## src/rtl/sort_engine.sv

```systemverilog
// sort_engine: in-place ascending bubble sort over a word-addressed data memory.
// Reads element count n from SIZE_ADDR, sorts BASE_ADDR..BASE_ADDR+n-1 as
// unsigned words, and exits early after the first pass that makes no swap.
// Every memory control output is registered. A read returns mem_rdata
// combinationally from mem_addr, and a write commits for one cycle.
module sort_engine #(
    parameter int DATA_W    = 32,
    parameter int ADDR_W    = 5,
    parameter int SIZE_ADDR = 1,
    parameter int BASE_ADDR = 2,
    parameter int MAX_N     = 30
) (
    input  logic              clk,
    input  logic              rst,
    input  logic              start,
    output logic              busy,
    output logic              done,
    output logic              err,
    output logic [15:0]       swap_count,
    output logic [ADDR_W-1:0] mem_addr,
    output logic [DATA_W-1:0] mem_wdata,
    output logic              mem_write_en,
    output logic              mem_mode,
    input  logic [DATA_W-1:0] mem_rdata
);

    localparam logic [ADDR_W-1:0] BASE_A = ADDR_W'(BASE_ADDR);
    localparam logic [ADDR_W-1:0] SIZE_A = ADDR_W'(SIZE_ADDR);
    localparam logic [ADDR_W-1:0] ONE_A  = ADDR_W'(1);
    localparam logic [DATA_W-1:0] MAX_D  = DATA_W'(MAX_N);
    localparam logic [DATA_W-1:0] TWO_D  = DATA_W'(2);

    typedef enum logic [3:0] {
        IDLE, RD_N, CHK_N, RD_A, RD_B, CMP, WR_A, WR_B, NEXT, DONE
    } state_t;

    state_t            state, d_state;
    logic [DATA_W-1:0] n_q, d_n;
    logic [ADDR_W-1:0] i_q, d_i;
    logic [ADDR_W-1:0] j_q, d_j;
    logic [DATA_W-1:0] reg_a, d_a;
    logic [DATA_W-1:0] reg_b, d_b;
    logic              swapped_q, d_swapped;
    logic              d_busy, d_done, d_err;
    logic [15:0]       d_swap;
    logic [ADDR_W-1:0] d_addr;
    logic [DATA_W-1:0] d_wdata;
    logic              d_we, d_mode;

    // Loop bounds are compared at data width so that n need not be narrowed.
    logic [DATA_W-1:0] i_ext, j_ext, last_j, last_i;

    // Pass and index bounds used by NEXT.
    always_comb begin
        i_ext  = DATA_W'(i_q);
        j_ext  = DATA_W'(j_q);
        last_i = n_q - TWO_D;
        last_j = n_q - TWO_D - i_ext;
    end

    // Next state and next values of every registered output.
    always_comb begin
        d_state   = state;
        d_n       = n_q;
        d_i       = i_q;
        d_j       = j_q;
        d_a       = reg_a;
        d_b       = reg_b;
        d_swapped = swapped_q;
        d_busy    = busy;
        d_done    = done;
        d_err     = err;
        d_swap    = swap_count;
        d_addr    = mem_addr;
        d_wdata   = mem_wdata;
        d_we      = 1'b0;
        d_mode    = 1'b0;

        case (state)
            IDLE: begin
                if (start) begin
                    d_done  = 1'b0;
                    d_err   = 1'b0;
                    d_swap  = '0;
                    d_busy  = 1'b1;
                    d_addr  = SIZE_A;
                    d_state = RD_N;
                end
            end
            RD_N: begin
                d_n     = mem_rdata;
                d_state = CHK_N;
            end
            CHK_N: begin
                if (n_q < TWO_D) begin
                    d_busy  = 1'b0;
                    d_done  = 1'b1;
                    d_state = DONE;
                end else begin
                    if (n_q > MAX_D) begin
                        d_n   = MAX_D;
                        d_err = 1'b1;
                    end
                    d_i       = '0;
                    d_j       = '0;
                    d_swapped = 1'b0;
                    d_addr    = BASE_A;
                    d_state   = RD_A;
                end
            end
            RD_A: begin
                d_a     = mem_rdata;
                d_addr  = BASE_A + j_q + ONE_A;
                d_state = RD_B;
            end
            RD_B: begin
                d_b     = mem_rdata;
                d_state = CMP;
            end
            CMP: begin
                if (reg_a > reg_b) begin
                    if (swap_count != '1) begin
                        d_swap = swap_count + 16'd1;
                    end
                    d_addr  = BASE_A + j_q;
                    d_wdata = reg_b;
                    d_we    = 1'b1;
                    d_mode  = 1'b1;
                    d_state = WR_A;
                end else begin
                    d_state = NEXT;
                end
            end
            WR_A: begin
                d_addr  = BASE_A + j_q + ONE_A;
                d_wdata = reg_a;
                d_we    = 1'b1;
                d_mode  = 1'b1;
                d_state = WR_B;
            end
            WR_B: begin
                d_swapped = 1'b1;
                d_state   = NEXT;
            end
            NEXT: begin
                if (j_ext < last_j) begin
                    d_j     = j_q + ONE_A;
                    d_addr  = BASE_A + j_q + ONE_A;
                    d_state = RD_A;
                end else if (!swapped_q || i_ext == last_i) begin
                    d_busy  = 1'b0;
                    d_done  = 1'b1;
                    d_state = DONE;
                end else begin
                    d_i       = i_q + ONE_A;
                    d_j       = '0;
                    d_swapped = 1'b0;
                    d_addr    = BASE_A;
                    d_state   = RD_A;
                end
            end
            DONE: begin
                d_state = IDLE;
            end
            default: begin
                d_state = IDLE;
            end
        endcase
    end

    // State, datapath and output registers; reset aborts any sort in flight.
    always_ff @(posedge clk or posedge rst) begin
        if (rst) begin
            state        <= IDLE;
            n_q          <= '0;
            i_q          <= '0;
            j_q          <= '0;
            reg_a        <= '0;
            reg_b        <= '0;
            swapped_q    <= 1'b0;
            busy         <= 1'b0;
            done         <= 1'b0;
            err          <= 1'b0;
            swap_count   <= '0;
            mem_addr     <= '0;
            mem_wdata    <= '0;
            mem_write_en <= 1'b0;
            mem_mode     <= 1'b0;
        end else begin
            state        <= d_state;
            n_q          <= d_n;
            i_q          <= d_i;
            j_q          <= d_j;
            reg_a        <= d_a;
            reg_b        <= d_b;
            swapped_q    <= d_swapped;
            busy         <= d_busy;
            done         <= d_done;
            err          <= d_err;
            swap_count   <= d_swap;
            mem_addr     <= d_addr;
            mem_wdata    <= d_wdata;
            mem_write_en <= d_we;
            mem_mode     <= d_mode;
        end
    end

endmodule

```

## config.mk

```make
export PLATFORM = ihp-sg13g2
export DESIGN_NAME = sort_engine
export DESIGN_NICKNAME = d
export VERILOG_FILES = /design/src/rtl/sort_engine.sv
export SDC_FILE = /design/constraint.sdc
export NUM_CORES = 1
export LEC_CHECK = 0
export ABC_AREA = 1
export BUFFER_PORTS_ARGS = -buffer_cell sg13g2_buf_2
export CORE_ASPECT_RATIO = 0.7
export CORE_MARGIN = 17
export CORE_UTILIZATION = 25
export DETAILED_ROUTE_END_ITERATION = 6
export PLACE_DENSITY = 0.43
export RECOVER_POWER = 100
export SYNTH_ARGS = -nofsm -noshare
export SYNTH_HDL_FRONTEND = slang
export SYNTH_SLANG_ARGS = --single-unit
```

## constraint.sdc

```tcl
create_clock -name clk -period 3.1 [get_ports clk]
set_input_delay 0.31 -clock clk [delete_from_list [all_inputs] [get_ports clk]]
set_output_delay 0.31 -clock clk [all_outputs]
set_load 0.005 [all_outputs]
```

== Word-level counts from Yosys, hierarchy flattened ==
Index checks and enable logic that the tools add are counted.

* Register bits: 168
* Bits in latches: 0
* Memory bits (writable): 0
* Bits in read-only memories: 0
* Input bits: 35
* Logic and storage cells: 113
* Memories: 0

* Add/subtract/negate cells: 7
* $mul: 0
* Divide/modulo/power cells: 0
* Magnitude comparators: 4
* Equal/unequal tests: 20
* Shifts and indexed selects: 0
* Muxes and demuxes: 47
* Bitwise logic cells: 0
* Reductions and logical operators: 21

{| class="wikitable"
|+ Operator list
! kind !! number
|-
| 32-bit case mux with 2 select lines || 2
|-
| 32-bit 2-to-1 mux || 3
|-
| 5-bit 2-to-1 mux || 10
|-
| 16-bit 2-to-1 mux || 3
|-
| 4-bit case mux with 9 select lines || 1
|-
| 5-bit by 32-bit equality test with 1-bit output || 1
|-
| 32-bit greater-than comparator || 1
|-
| 32-bit by 5-bit greater-than comparator with 1-bit output (second input constant) || 1
|-
| 32-bit by 2-bit < comparator with 1-bit output (second input constant) || 1
|-
| 5-bit by 32-bit < comparator with 1-bit output || 1
|-
| 16-bit case mux with 2 select lines || 1
|-
| 32-bit by 2-bit subtractor with 32-bit output (second input constant) || 1
|-
| 32-bit by 5-bit subtractor with 32-bit output || 1
|-
| 5-bit case mux with 5 select lines || 1
|-
| 4-bit 2-to-1 mux || 5
|-
| 5-bit case mux with 2 select lines || 2
|-
| 2-bit != test (second input constant) || 9
|-
| 16-bit by 1-bit adder with 16-bit output (second input constant) || 1
|-
| 4-bit by 3-bit equality test with 1-bit output (second input constant) || 4
|-
| 16-bit != test (second input constant) || 1
|-
| 4-bit AND reduction || 4
|-
| 5-bit by 1-bit adder with 5-bit output (second input constant) || 3
|-
| 1-bit 2-to-1 mux || 14
|-
| 5-bit AND reduction || 2
|-
| 16 further kinds || 26
|}

== Depth between registers and ports, before layout ==
Gate-level depths: netlist of run 1.

* Depth after elaboration: 6
* Depth in mapped cells: 22
* Mapped depth without buffers: 21

== Worst setup path after synthesis of run 1 ==
OpenSTA, ideal clock, no wires.

* Kind: flip-flop to flip-flop
* Start: register swap_count[0]
* End: register swap_count[7]
* Arrival: 1.803 ns
* Required time: 2.983 ns
* Setup slack: 1.181 ns
* Stages on the path, launching flop included: 22
* Buffers on the path: 2
* Clock period less this slack: 1.919 ns
* Path through: dfrbpq_1 -> nand3_1 -> nor2b_2 -> nand2_2 -> inv_1 -> nand2_1 -> inv_1 -> nand3_1 -> nor2b_2 -> nand2_1 -> nor2b_2 -> nand2_1 -> nor2_2 -> nand2_2 -> nor2_2 -> a21oi_2 -> nand2_2 -> nand2_1 -> nand2b_1 -> buf_8 -> buf_8 -> a21o_1

* Longest elaborated chain between the ends: 4
* Elaborated cells on any way between the ends: 7

{| class="wikitable"
|+ Ends and longest elaborated chain
! element !! RTL line !! source
|-
| start, declared || 19 || <nowiki>output logic [15:0] swap_count,</nowiki>
|-
| start signal, assigned || 200 || <nowiki>swap_count <= d_swap;</nowiki>
|-
| 16-bit by 1-bit adder with 16-bit output || 123 || <nowiki>d_swap = swap_count + 16'd1;</nowiki>
|-
| 16-bit 2-to-1 mux || 122 || <nowiki>if (swap_count != '1) begin</nowiki>
|-
| 16-bit 2-to-1 mux || 121 || <nowiki>if (reg_a > reg_b) begin</nowiki>
|-
| 16-bit case mux with 2 select lines || 79 || <nowiki>case (state)</nowiki>
|}

Parallel ways exist; a longest one is shown, timed or not. The select of a mux whose other input is x is not followed.
A chain may end at the register's enable or synchronous reset.

== Worst setup path in the final report of run 1 ==
* Start: register n_q[1]
* End: register i_q[4]

* Longest elaborated chain between the ends: 5
* Elaborated cells on any way between the ends: 10

{| class="wikitable"
|+ Ends and longest elaborated chain
! element !! RTL line !! source
|-
| start, declared || 38 || <nowiki>logic [DATA_W-1:0] n_q, d_n;</nowiki>
|-
| start signal, assigned || 191 || <nowiki>n_q <= d_n;</nowiki>
|-
| 32-bit by 2-bit subtractor with 32-bit output || 57, 58 ||
|-
| 32-bit by 5-bit subtractor with 32-bit output / 5-bit by 32-bit equality test with 1-bit output (equally long branches) || 58, 150 ||
|-
| 5-bit by 32-bit < comparator with 1-bit output / 1-bit logical OR (equally long branches) || 146, 150 ||
|-
| 2-bit != test (no line) || - ||
|-
| 4-bit AND reduction (no line) * || - ||
|-
| end signal, assigned || 192 || <nowiki>i_q <= d_i;</nowiki>
|-
| end, declared || 39 || <nowiki>logic [ADDR_W-1:0] i_q, d_i;</nowiki>
|}

Every way passes the cells marked *; elsewhere a longest branch is shown, timed or not.

==> impl_results.md, run 1 <==
- TritonCTS clock tree: built
- GP Congestion: ~0.46
- First-pass GRT wire length: about 59000 µm
- CTS Buf Count: around 50
- DIE AREA: 86500 µm²
- Crit Path Max Fanout: 7
- Startpoint types: register
- Antenna cells: 0
- Leak Pwr: 2940 nW
- I/O pin total: a little over 90
- Max Clk Rate: 376 MHz
- Max-fanout violation count: 1
- All-layer global routing usage: a little under 6%
- Slew Limit Fails: 0
- Top-count cell post-synth: nand2_1
- Share of cells above drive strength 1: a little under 8%
- Routed wire per std cell: between 20 and 30 µm
- Dominant synthesized flop cell: dfrbpq_1
- Cts hold-fix bufs: 0
- Fin Clk Skew: between 0.01 and 0.015 ns
- Vias per cell: between 5 and 6
- Seq/Total Area, Yosys: between 40% and 50%
- CTS HTree Levels: 5
- Setup CP Type: reg2reg
- Worst-Margin Slew: 0.402 ns
- CTS sink cnt: approximately 170
- Cell Rows: 56
- Most frequent cells after synthesis: 240 x nand2_1, 168 x dfrbpq_1, 162 x inv_1
- Yosys top cell by area: dfrbpq_1
- Total core area: between 60000 and 70000 µm²
- Worst slew margin: between 80% and 90%
- Maximum vdd drop: between 0.015 and 0.02 V
- Top cell type's share of synthesized area: approximately 50%
- Hold Path Origin: mem_rdata[30]
- Final worst-path cycle share: roughly 86%
- Clock Latency Late Sink: roughly 0.30 ns
- Routed WL: between 30000 and 40000 µm
- CP startpoint: n_q[1]
- Min-delay worst type: in2reg
- Via total after detailed routing: between 8000 and 9000
- Initial DRC count: 304
- Final Setup Violations: 0
- CP Capture Type: register
- Largest net degree at the start of global routing: 17
- RSZ-0062 raised after global routing: no
- Cells after Synth: approximately 1200
- Worst reg2reg startpoint: n_q[1]
- Antenna violations before repair: 0
- Post-CTS setup buffer count: 0
- IO buf count: just over 90
- Starting Density: roughly 26%
- Fin crit period: 2.66 ns
- Pwr per Cell Area: 536 nW/µm²
- Status: finished with violations
- CTS clk-pin slew, worst paths: about 0.020 ns
- Yosys warnings: 1
- Avg Cell Area, Syn: ~14 µm²
- Synthesized flop and latch total: 168
- Longest Clk Path Bufs: 3
- Detailed placement HPWL: 31200 µm
- DRC: 0
- Overall power: 10.7 mW
- Area contributors post-synth: dfrbpq_1 49%, nand2_1 10%, o21ai_1 8.4%, nor2_1 5.3%, inv_1 5.2%
- Fin nets: between 1000 and 1500
- DRT antenna net count: 0
- Chip Height: 251 µm
- Distinct cells, synth: 29
- Vias in the first global route: ~9000
- TritonRoute pass-1 iters: 4
- Critical Path RT: 3.26 ns
- Clk Tree Root Cell: buf_16
- Mapped cell area: 16800 µm²
- CP Data Arrival Time: 2.82 ns
- Mapped Nets: approximately 1300
- Tapcells: 0
- Die Wd: about 340 µm
- Failing checks: fanout limit
- Setup TNS Final: 0 ns
- Post_cts resized: 0
- Final-report hold violation count: 0
- Max cap viols: 0
- GR Overflow Total: 0
- Area growth syn-to-layout: 18.7%
## final cells by class
class                           instances  area (µm²)
Clock buffer                           49        2220
Clock inverter                          8        43.5
Fill cell                            4447       45500
Inverter                              162         882
Multi-Input combinational cell        840        7260
Sequential cell                       168        8230
Timing Repair Buffer                  179        1360
## power breakdown
group / switching, mW / total (mW) / internal, mW
sequential: 0.420 / 4.65 / 4.23
clock: 0.893 / 3.19 / 2.30
combinational: 1.86 / 2.89 / 1.03
total: 3.17 / 10.7 / 7.55
## kinds of logic (layout without fill, tap and decap cells)
| kind of cell | after synthesis | in the layout | synth area share (%) |
|---|---|---|---|
| simple gates | 563 | 563 | 27.3 |
| compound gates | 258 | 258 | 14.3 |
| buf+inv | 214 | 398 | 7.92 |
| flops | 168 | 168 | 48.8 |
| xor+xnor | 19 | 19 | 1.64 |
## flip-flops by register name, summed over array words and instances (netlist names)
| name | cells |
|---|---|
| swap_count | 16 |
| busy | 1 |
| reg_b | 32 |
| reg_a | 32 |
| mem_addr | 5 |
| err | 1 |
| mem_mode | 1 |
| i_q | 5 |
| swapped_q | 1 |
| done | 1 |
| mem_wdata | 32 |
| j_q | 5 |
| state | 4 |
| n_q | 32 |
## layout by cell type (no fill, tap or decap), drive strengths merged, types with 7 or more instances in the layout
cell type  count
nor2b         26
nand4         12
buf          228
o21ai        156
xnor2         12
xor2           7
a21oi         79
inv          170
nand2b        17
nor2         130
dfrbpq       168
nand3         79
nor3          26
nand2        257
a22oi         14
## final timing paths
path | to | slack, ns | cells past startpoint
max | i_q[4] | 0.44 | 17
min | n_q[30] | 0.20 | 3
max reg2reg | i_q[4] | 0.44 | 17
min reg2reg | busy | 0.28 | 2
max in group asynchronous | mem_wdata[5] | 1.71 | 6
min in group asynchronous | reg_a[11] | 0.49 | 2
## stage by stage
step                std cells  utilization (%)  worst slack, ns  hold WS [ns]  cell area, µm²
global placement         1349             27.3            0.377         0.280           17900
floorplan                1222                -             1.13         0.268           16900
detailed placement       1349             27.3            0.321         0.282           17900
finish                   1406             30.5            0.442         0.202           20000
global route             1406             30.5           0.0706         0.141           20000
CTS                      1406             30.7            0.369         0.131           20100
## worst max-delay path: stages, from the launching register on
cell and delay, ns:
dfrbpq_1 0.23, nor2_1 0.23, nand4_1 0.25, nor3_1 0.22, nand3_1 0.15, nor2_1 0.24, nand2_1 0.15, nor2b_1 0.19
nand2_1 0.14, nand2_2 0.05, nand2_2 0.06, nor2_2 0.07, nand3_1 0.10, nor2b_2 0.12, nand2_2 0.12, nand2_2 0.10
nand2_2 0.06, nand2_1 0.04
## metal layers
layer / vias to the layer above / routed length (µm) / global-route usage [%]
Metal1: 4449 / - / -
Metal2: 3811 / 17500 / 11.8
Metal3: 31 / 21100 / 11.8
Metal4: 0 / 187 / 0
Metal5: - / 0 / 0
(Power assumes the default switching activity.)
==> run 2: changes to the inputs <==
Settings changed: RECOVER_POWER 100 to unset.
==> run 2 against run 1 <==
The flow still finishes with violations (fanout limit). Die area unchanged. Core utilization up 0.21 points. Combinational power up 2%. Non-clock buffer count unchanged. Critical endpoint is now mem_wdata[21]. Clock skew about the same. Total power up 0.55%. Critical path depth unchanged. Global-route usage unchanged. Cell area up 0.70%. Count of clock-buffer cells in the layout unchanged. Fmax up 2.3%.
==> impl_results.md, run 2 (synthesis results as in run 1) <==
- Status: finished with violations
- Failing checks: fanout limit
- Int Pwr: 7.61 mW (+0.71%)
- TritonRoute pass-1 iters: 4 (unchanged)
- Starting Density: 25.7% (unchanged)
- CP Capture Type: register
- Via total after detailed routing: 8275 (-0.19%)
- CTS Buf Count: 49 (unchanged)
- Switching power share of the total: 29.4% (-0.11 points)
- TritonCTS clock tree: built
- CP Data Arrival Time: 2.77 ns (-0.05 ns)
- Initial DRC count: 351 (+15%)
- Top Family by Delay on Critical Path: simple AND/OR/NAND/NOR gates
- DRC: 0 (unchanged)
- Hold depth: 3 (unchanged)
- RR Endpoint: mem_wdata[21]
- Max cap viols: 0 (unchanged)
- Crit Path Max Fanout: 8 (+1)
- Final worst-path cycle share: 83.8% (-1.9 points)
- Worst slew margin: 84.3% (+0.37 points)
- Util after Layout: 30.7% (+0.21 points)
- Dpl cell area: 17900 µm² (unchanged)
- Most frequent cells in the layout: 240 x nand2_1, 169 x inv_1, 168 x dfrbpq_1
- Maximum vdd drop: 0.0164 V (-0.10%)
- R2r worst-path depth: 17 (unchanged)
- Worst-Margin Slew: 0.393 ns (-0.00916 ns)
- DRT antenna net count: 0 (unchanged)
- Vias in the first global route: 8824 (unchanged)
- Critical Path, Cell by Cell: nor2_1, a21oi_1, nand3_1, nor3_1, nand4_1, nor3_1, nand2_1, nand3_1, nand2_1, inv_1, nand2_1, nand2_1, buf_1, buf_1, buf_1, nor2_1, a21oi_1
- Sw power: 3.18 mW (+0.17%)
- Startpoint types: register
- Hold EP: n_q[30]
- Overall power: 10.8 mW (+0.55%)
- Combinational power share: 27.3% (+0.4 points)
- Clock Latency Late Sink: 0.30 ns (about the same)
- Cts hold-fix bufs: 0 (unchanged)
- Antenna violations before repair: 0 (unchanged)
- DIE AREA: 86500 µm² (unchanged)
- CP max-delay cell: nor3_1
- CTS clk-pin slew, worst paths: 0.02 ns (about the same)
- Setup TNS Final: 0 ns (unchanged)
- Critical Path RT: 3.28 ns (+0.02 ns)
- IO buf count: 92 (unchanged)
- Leak Pwr: 2940 nW (about the same)
- Antenna cells: 0 (unchanged)
- Worst reg2reg startpoint: reg_a[31]
- Clock network power share: 29.6% (-0.2 points)
- GP Congestion: 0.458 (unchanged)
- CTS sink cnt: 168 (unchanged)
- CTS HTree Levels: 5 (unchanged)
- Fin crit period: 2.60 ns (-0.0588 ns)
- Slew Limit Fails: 0 (unchanged)
- RSZ-0062 raised after global routing: no
- R2r setup slk: 0.50 ns (+0.06 ns)
- Clk Tree Root Cell: buf_16
- I/O pin total: 93 (unchanged)
- Largest net degree at the start of global routing: 17 (unchanged)
- Setup CP Type: reg2reg
- Hold Path Origin: mem_rdata[30]
- Die Wd: 344 µm (unchanged)
- Cell Rows: 56 (unchanged)
- Post_cts resized: 0 (unchanged)
- First-pass GRT wire length: 59200 µm (unchanged)
- GR Overflow Total: 0 (unchanged)
- Routed WL: 38900 µm (about the same)
- Metal3 WL: 21100 µm (about the same)
- Slowest cell delay on critical path: 0.24 ns (about the same)
- Final Setup Violations: 0 (unchanged)
- Routed wire per std cell: 27.6 µm (about the same)
- Routed Metal4 length: 185 µm (-1.1%)
- Sequential share of power: 43.1% (-0.2 points)
- Crit path top cell by count: nand2_1
- Fin nets: 1435 (unchanged)
- Post-CTS setup buffer count: 0 (unchanged)
- All-layer global routing usage: 5.91% (unchanged)
- CP bufs+invs: 4 (+4)
- Share of cells above drive strength 1: 12.7% (+4.8 points)
- Area growth syn-to-layout: 19.5%
- Commonest non-fill, non-tap cell in the layout: nand2_1
- Metal2 WL: 17600 µm (about the same)
- Design area: 20100 µm² (+0.70%)
- Final hold slack: 0.200 ns (-0.00165 ns)
- Fin Clk Skew: 0.0130 ns (-0.0000296 ns)
- Chip Height: 251 µm (unchanged)
- Vias per cell: 5.89 (-0.19%)
- Detailed placement HPWL: 31200 µm (unchanged)
- Min-delay worst type: in2reg
- Final-report hold violation count: 0 (unchanged)
- Max Clk Rate: 385 MHz (+2.3%)
- Max-fanout violation count: 1 (unchanged)
- Pwr per Cell Area: 536 nW/µm² (-0.15%)
- Longest Clk Path Bufs: 3 (unchanged)
- Total core area: 65500 µm² (unchanged)
- Tapcells: 0 (unchanged)
- CP startpoint: reg_a[31]
run 2: final cells by class:
type / instances / area [µm²]
Clock buffer: 49 / 2220
Fill cell: 4425 / 45400
Clock inverter: 8 / 43.5
Multi-Input combinational cell: 840 / 7280
Timing Repair Buffer: 179 / 1470
Sequential cell: 168 / 8230
Inverter: 162 / 884
run 2: how the worst max path moves through the flow:
stage	endpoint	slack [ns]	cells past startpoint
6_report	mem_wdata[21]	0.50	17
5_1_grt	mem_wdata[21]	0.12	17
4_1_cts	mem_wdata[21]	0.37	17
3_5_place_dp	mem_wdata[19]	0.32	17
3_3_place_gp	mem_wdata[20]	0.38	17
2_1_floorplan	busy	1.13	1
run 2: power groups by stage:
stage | Clock [mW] | Sequential [mW] | Combinational, mW
after floorplan | 0 | 4.55 | 2.12
after global placement | 0 | 4.69 | 2.98
after detailed placement | 0 | 4.68 | 2.98
after CTS | 3.22 | 4.67 | 3.00
after global routing | 3.32 | 4.75 | 3.40
final | 3.19 | 4.65 | 2.95
run 2: metrics by stage:
stage / worst slack, ns / cells
detailed placement: 0.321 / 1349
floorplan: 1.13 / 1222
global placement: 0.377 / 1349
finish: 0.501 / 1406
CTS: 0.369 / 1406
global route: 0.124 / 1406
run 2: metal layers:
metal	vias to the layer above	part of all wire (%)	global-route usage, %
Metal1	4451	-	-
Metal2	3796	45	11.8
Metal3	28	54	11.8
Metal4	0	0.48	0
Metal5	-	0	0
run 2: worst min-delay path, delay by kind of cell:
kind / cells / cell delay, ns
buffers and inverters: 1 / 0.06
AOI/OAI and AO/OA: 1 / 0.04
and+or+nand+nor: 1 / 0.04
==> run 3: changes to the inputs <==
Settings changed: PLACE_DENSITY 0.43 to 0.41.
Clock period 3.1 ns to 2.7 ns, I/O delays scaled along.
==> run 3 against run 2 <==
The flow still finishes with violations (fanout limit). Flip-flop and latch count unchanged. Critical path type unchanged. Via count about the same. Sequential share of layout area fell by 0.24 points. Fmax up 10%. Largest power group unchanged. Highest routed layer is now Metal5. Critical path depth grew 4.
==> impl_results.md, run 3 (synthesis results as in run 1) <==
- Sequential share of power: 43.1% (about the same)
- Critical Path, Cell by Cell: nand3_1, nor2b_2, nand2_2, inv_1, nand2_1, inv_1, nand3_1, nor2b_2, nand2_1, nor2b_2, nand2_1, nor2_2, nand2_2, nor2_2, a21oi_2, nand2_2, nand2_1, nand2b_1, buf_1, nand2_1, o21ai_1
- GR Overflow Total: 0 (unchanged)
- Final worst-path cycle share: 87.2% (+3.4 points)
- Critical Path RT: 2.87 ns (-0.41 ns)
- Setup TNS Final: 0 ns (unchanged)
- Maximum vdd drop: 0.00551 V (-66%)
- Combinational power share: 27.6% (+0.3 points)
- CTS HTree Levels: 5 (unchanged)
- Pwr per Cell Area: 615 nW/µm² (+15%)
- Metal3 WL: 21400 µm (+1.2%)
- Final-report hold violation count: 0 (unchanged)
- Cell Count Post-Placement: 1360 (+0.82%)
- Startpoint types: register
- Routed Metal4 length: 288 µm (+56%)
- Int Pwr: 8.76 mW (+15%)
- Crit. path cell count: 21 (+4)
- Top Metal Used: Metal5
- Switching power share of the total: 29.6% (+0.16 points)
- Clk Tree Root Cell: buf_16
- Crit path top cell by count: nand2_1
- Worst slew margin: 83.3% (-1.0 points)
- First-pass GRT wire length: 60100 µm (+1.5%)
- Via total after detailed routing: 8282 (+0.085%)
- Clock network power share: 29.3% (-0.3 points)
- Setup CP Type: reg2reg
- Worst-Margin Slew: 0.418 ns (+0.0252 ns)
- TritonRoute pass-1 iters: 4 (unchanged)
- Commonest non-fill, non-tap cell in the layout: nand2_1
- Max Clk Rate: 425 MHz (+10%)
- Cell Rows: 56 (unchanged)
- All-layer global routing usage: 6.07% (+0.16 points)
- CTS sink cnt: 168 (unchanged)
- Min-delay worst type: in2reg
- GP Congestion: 0.457 (-0.15%)
- Area growth syn-to-layout: 20.2%
- Fin crit period: 2.35 ns (-0.245 ns)
- Starting Density: 25.7% (unchanged)
- Initial DRC count: 300 (-15%)
- Vias in the first global route: 8954 (+1.5%)
- Vias per cell: 5.84 (-0.76%)
- Hold depth: 3 (unchanged)
- Tapcells: 0 (unchanged)
- CTS clk-pin slew, worst paths: 0.02 ns (about the same)
- TritonCTS clock tree: built
- Max-fanout violation count: 1 (unchanged)
- Final worst setup slack: 0.346 ns (-0.155 ns)
- DRT antenna net count: 0 (unchanged)
- CTS Buf Count: 49 (unchanged)
- Die Wd: 344 µm (unchanged)
- RSZ-0062 raised after global routing: no
- Fin Clk Skew: 0.00664 ns (-0.00632 ns)
- Fin nets: 1447 (+0.84%)
- Detailed placement HPWL: 31900 µm (+2.4%)
- Antenna violations before repair: 0 (unchanged)
- Slowest cell delay on critical path: 0.23 ns (about the same)
- Crit Path Max Fanout: 8 (unchanged)
- Fillers: 4464 (+0.88%)
- R2r worst-path depth: 21 (+4)
- Status: finished with violations
- CP Data Arrival Time: 2.52 ns (-0.25 ns)
- Max cap viols: 0 (unchanged)
- Chip Height: 251 µm (unchanged)
- IO buf count: 92 (unchanged)
- DRC: 0 (unchanged)
- Final hold slack: 0.158 ns (-0.0420 ns)
- CP Capture Type: register
- Leak Pwr: 2920 nW (-0.58%)
- Sw power: 3.69 mW (+16%)
- Share of cells above drive strength 1: 13.3% (+0.67 points)
- Largest net degree at the start of global routing: 17 (unchanged)
- Routed wire per std cell: 27.8 µm (+0.66%)
- Place WS: 0.0208 ns (-0.300 ns)
- CP max-delay cell: dfrbpq_1
- Total core area: 65500 µm² (unchanged)
- Fin cells: 1418 (+0.85%)
- Cts hold-fix bufs: 0 (unchanged)
- Longest Clk Path Bufs: 3 (unchanged)
- Slew Limit Fails: 0 (unchanged)
- Top Family by Delay on Critical Path: simple AND/OR/NAND/NOR gates
- Most frequent cells in the layout: 239 x nand2_1, 169 x inv_1, 168 x dfrbpq_1
- Antenna cells: 0 (unchanged)
- Final Setup Violations: 0 (unchanged)
- I/O pin total: 93 (unchanged)
- Metal2 WL: 17800 µm (+1.2%)
- Routed WL: 39500 µm (+1.5%)
- Failing checks: fanout limit
- Clock Latency Late Sink: 0.30 ns (about the same)
- CP bufs+invs: 3 (-1)
- DIE AREA: 86500 µm² (unchanged)
- Overall power: 12.4 mW (+15%)
## run 3: changes by cell type in the layout (fill, tap and decap cells not counted), sizes merged
| cell | delta |
|---|---|
| buf | +12 |
## run 3: worst reg2reg max path: cells and delay by family, from the launching register on
kind / cells / stage delay, ns
compound gates: 2 / 0.13
buf+inv: 3 / 0.30
flops: 1 / 0.23
simple gates: 16 / 1.58
## run 3: stage by stage
step,instance area (µm²),util [%]
2_1_floorplan,16900,-
3_3_place_gp,18000,27.4
3_5_place_dp,18000,27.4
4_1_cts,20200,30.9
5_1_grt,20300,30.9
6_report,20300,30.9
## run 3: path summary, 6_finish.rpt
| path | endpoint | startpoint | slack (ns) |
|---|---|---|---|
| min in group asynchronous | n_q[10] | rst | 0.30 |
| max reg2reg | swap_count[2] | swap_count[0] | 0.35 |
| min | n_q[30] | mem_rdata[30] | 0.16 |
| min reg2reg | reg_a[1] | reg_a[1] | 0.29 |
| max in group asynchronous | swap_count[1] | rst | 1.66 |
| max | swap_count[2] | swap_count[0] | 0.35 |
## run 3: final cells by class
cell class / instances / area, µm² / area share, %
multi-input combinational: 840 / 7300 / 36.1
inverter: 162 / 884 / 4.36
sequential: 168 / 8230 / 40.6
clock inverter: 8 / 43.5 / 0.215
clock buffer: 49 / 2220 / 11.0
timing repair buffer: 191 / 1570 / 7.75
## run 3: power groups by stage
| stage | Clock [mW] | Combinational [mW] | Sequential (mW) |
|---|---|---|---|
| global route | 3.80 | 3.98 | 5.47 |
| finish | 3.65 | 3.43 | 5.36 |
| global placement | 0 | 3.46 | 5.40 |
| CTS | 3.69 | 3.49 | 5.38 |
| floorplan | 0 | 2.43 | 5.22 |
| detailed placement | 0 | 3.46 | 5.39 |
## run 3: metal layers
layer	up-vias	track usage, %
Metal5	-	0
Metal4	2	0
Metal3	56	12.2
Metal2	3739	11.9
Metal1	4485	-
## run 3: timing repair
item	CTS	global route
gates resized for setup	0	3
setup buffers	0	1
endpoints found under the setup margin	0	35
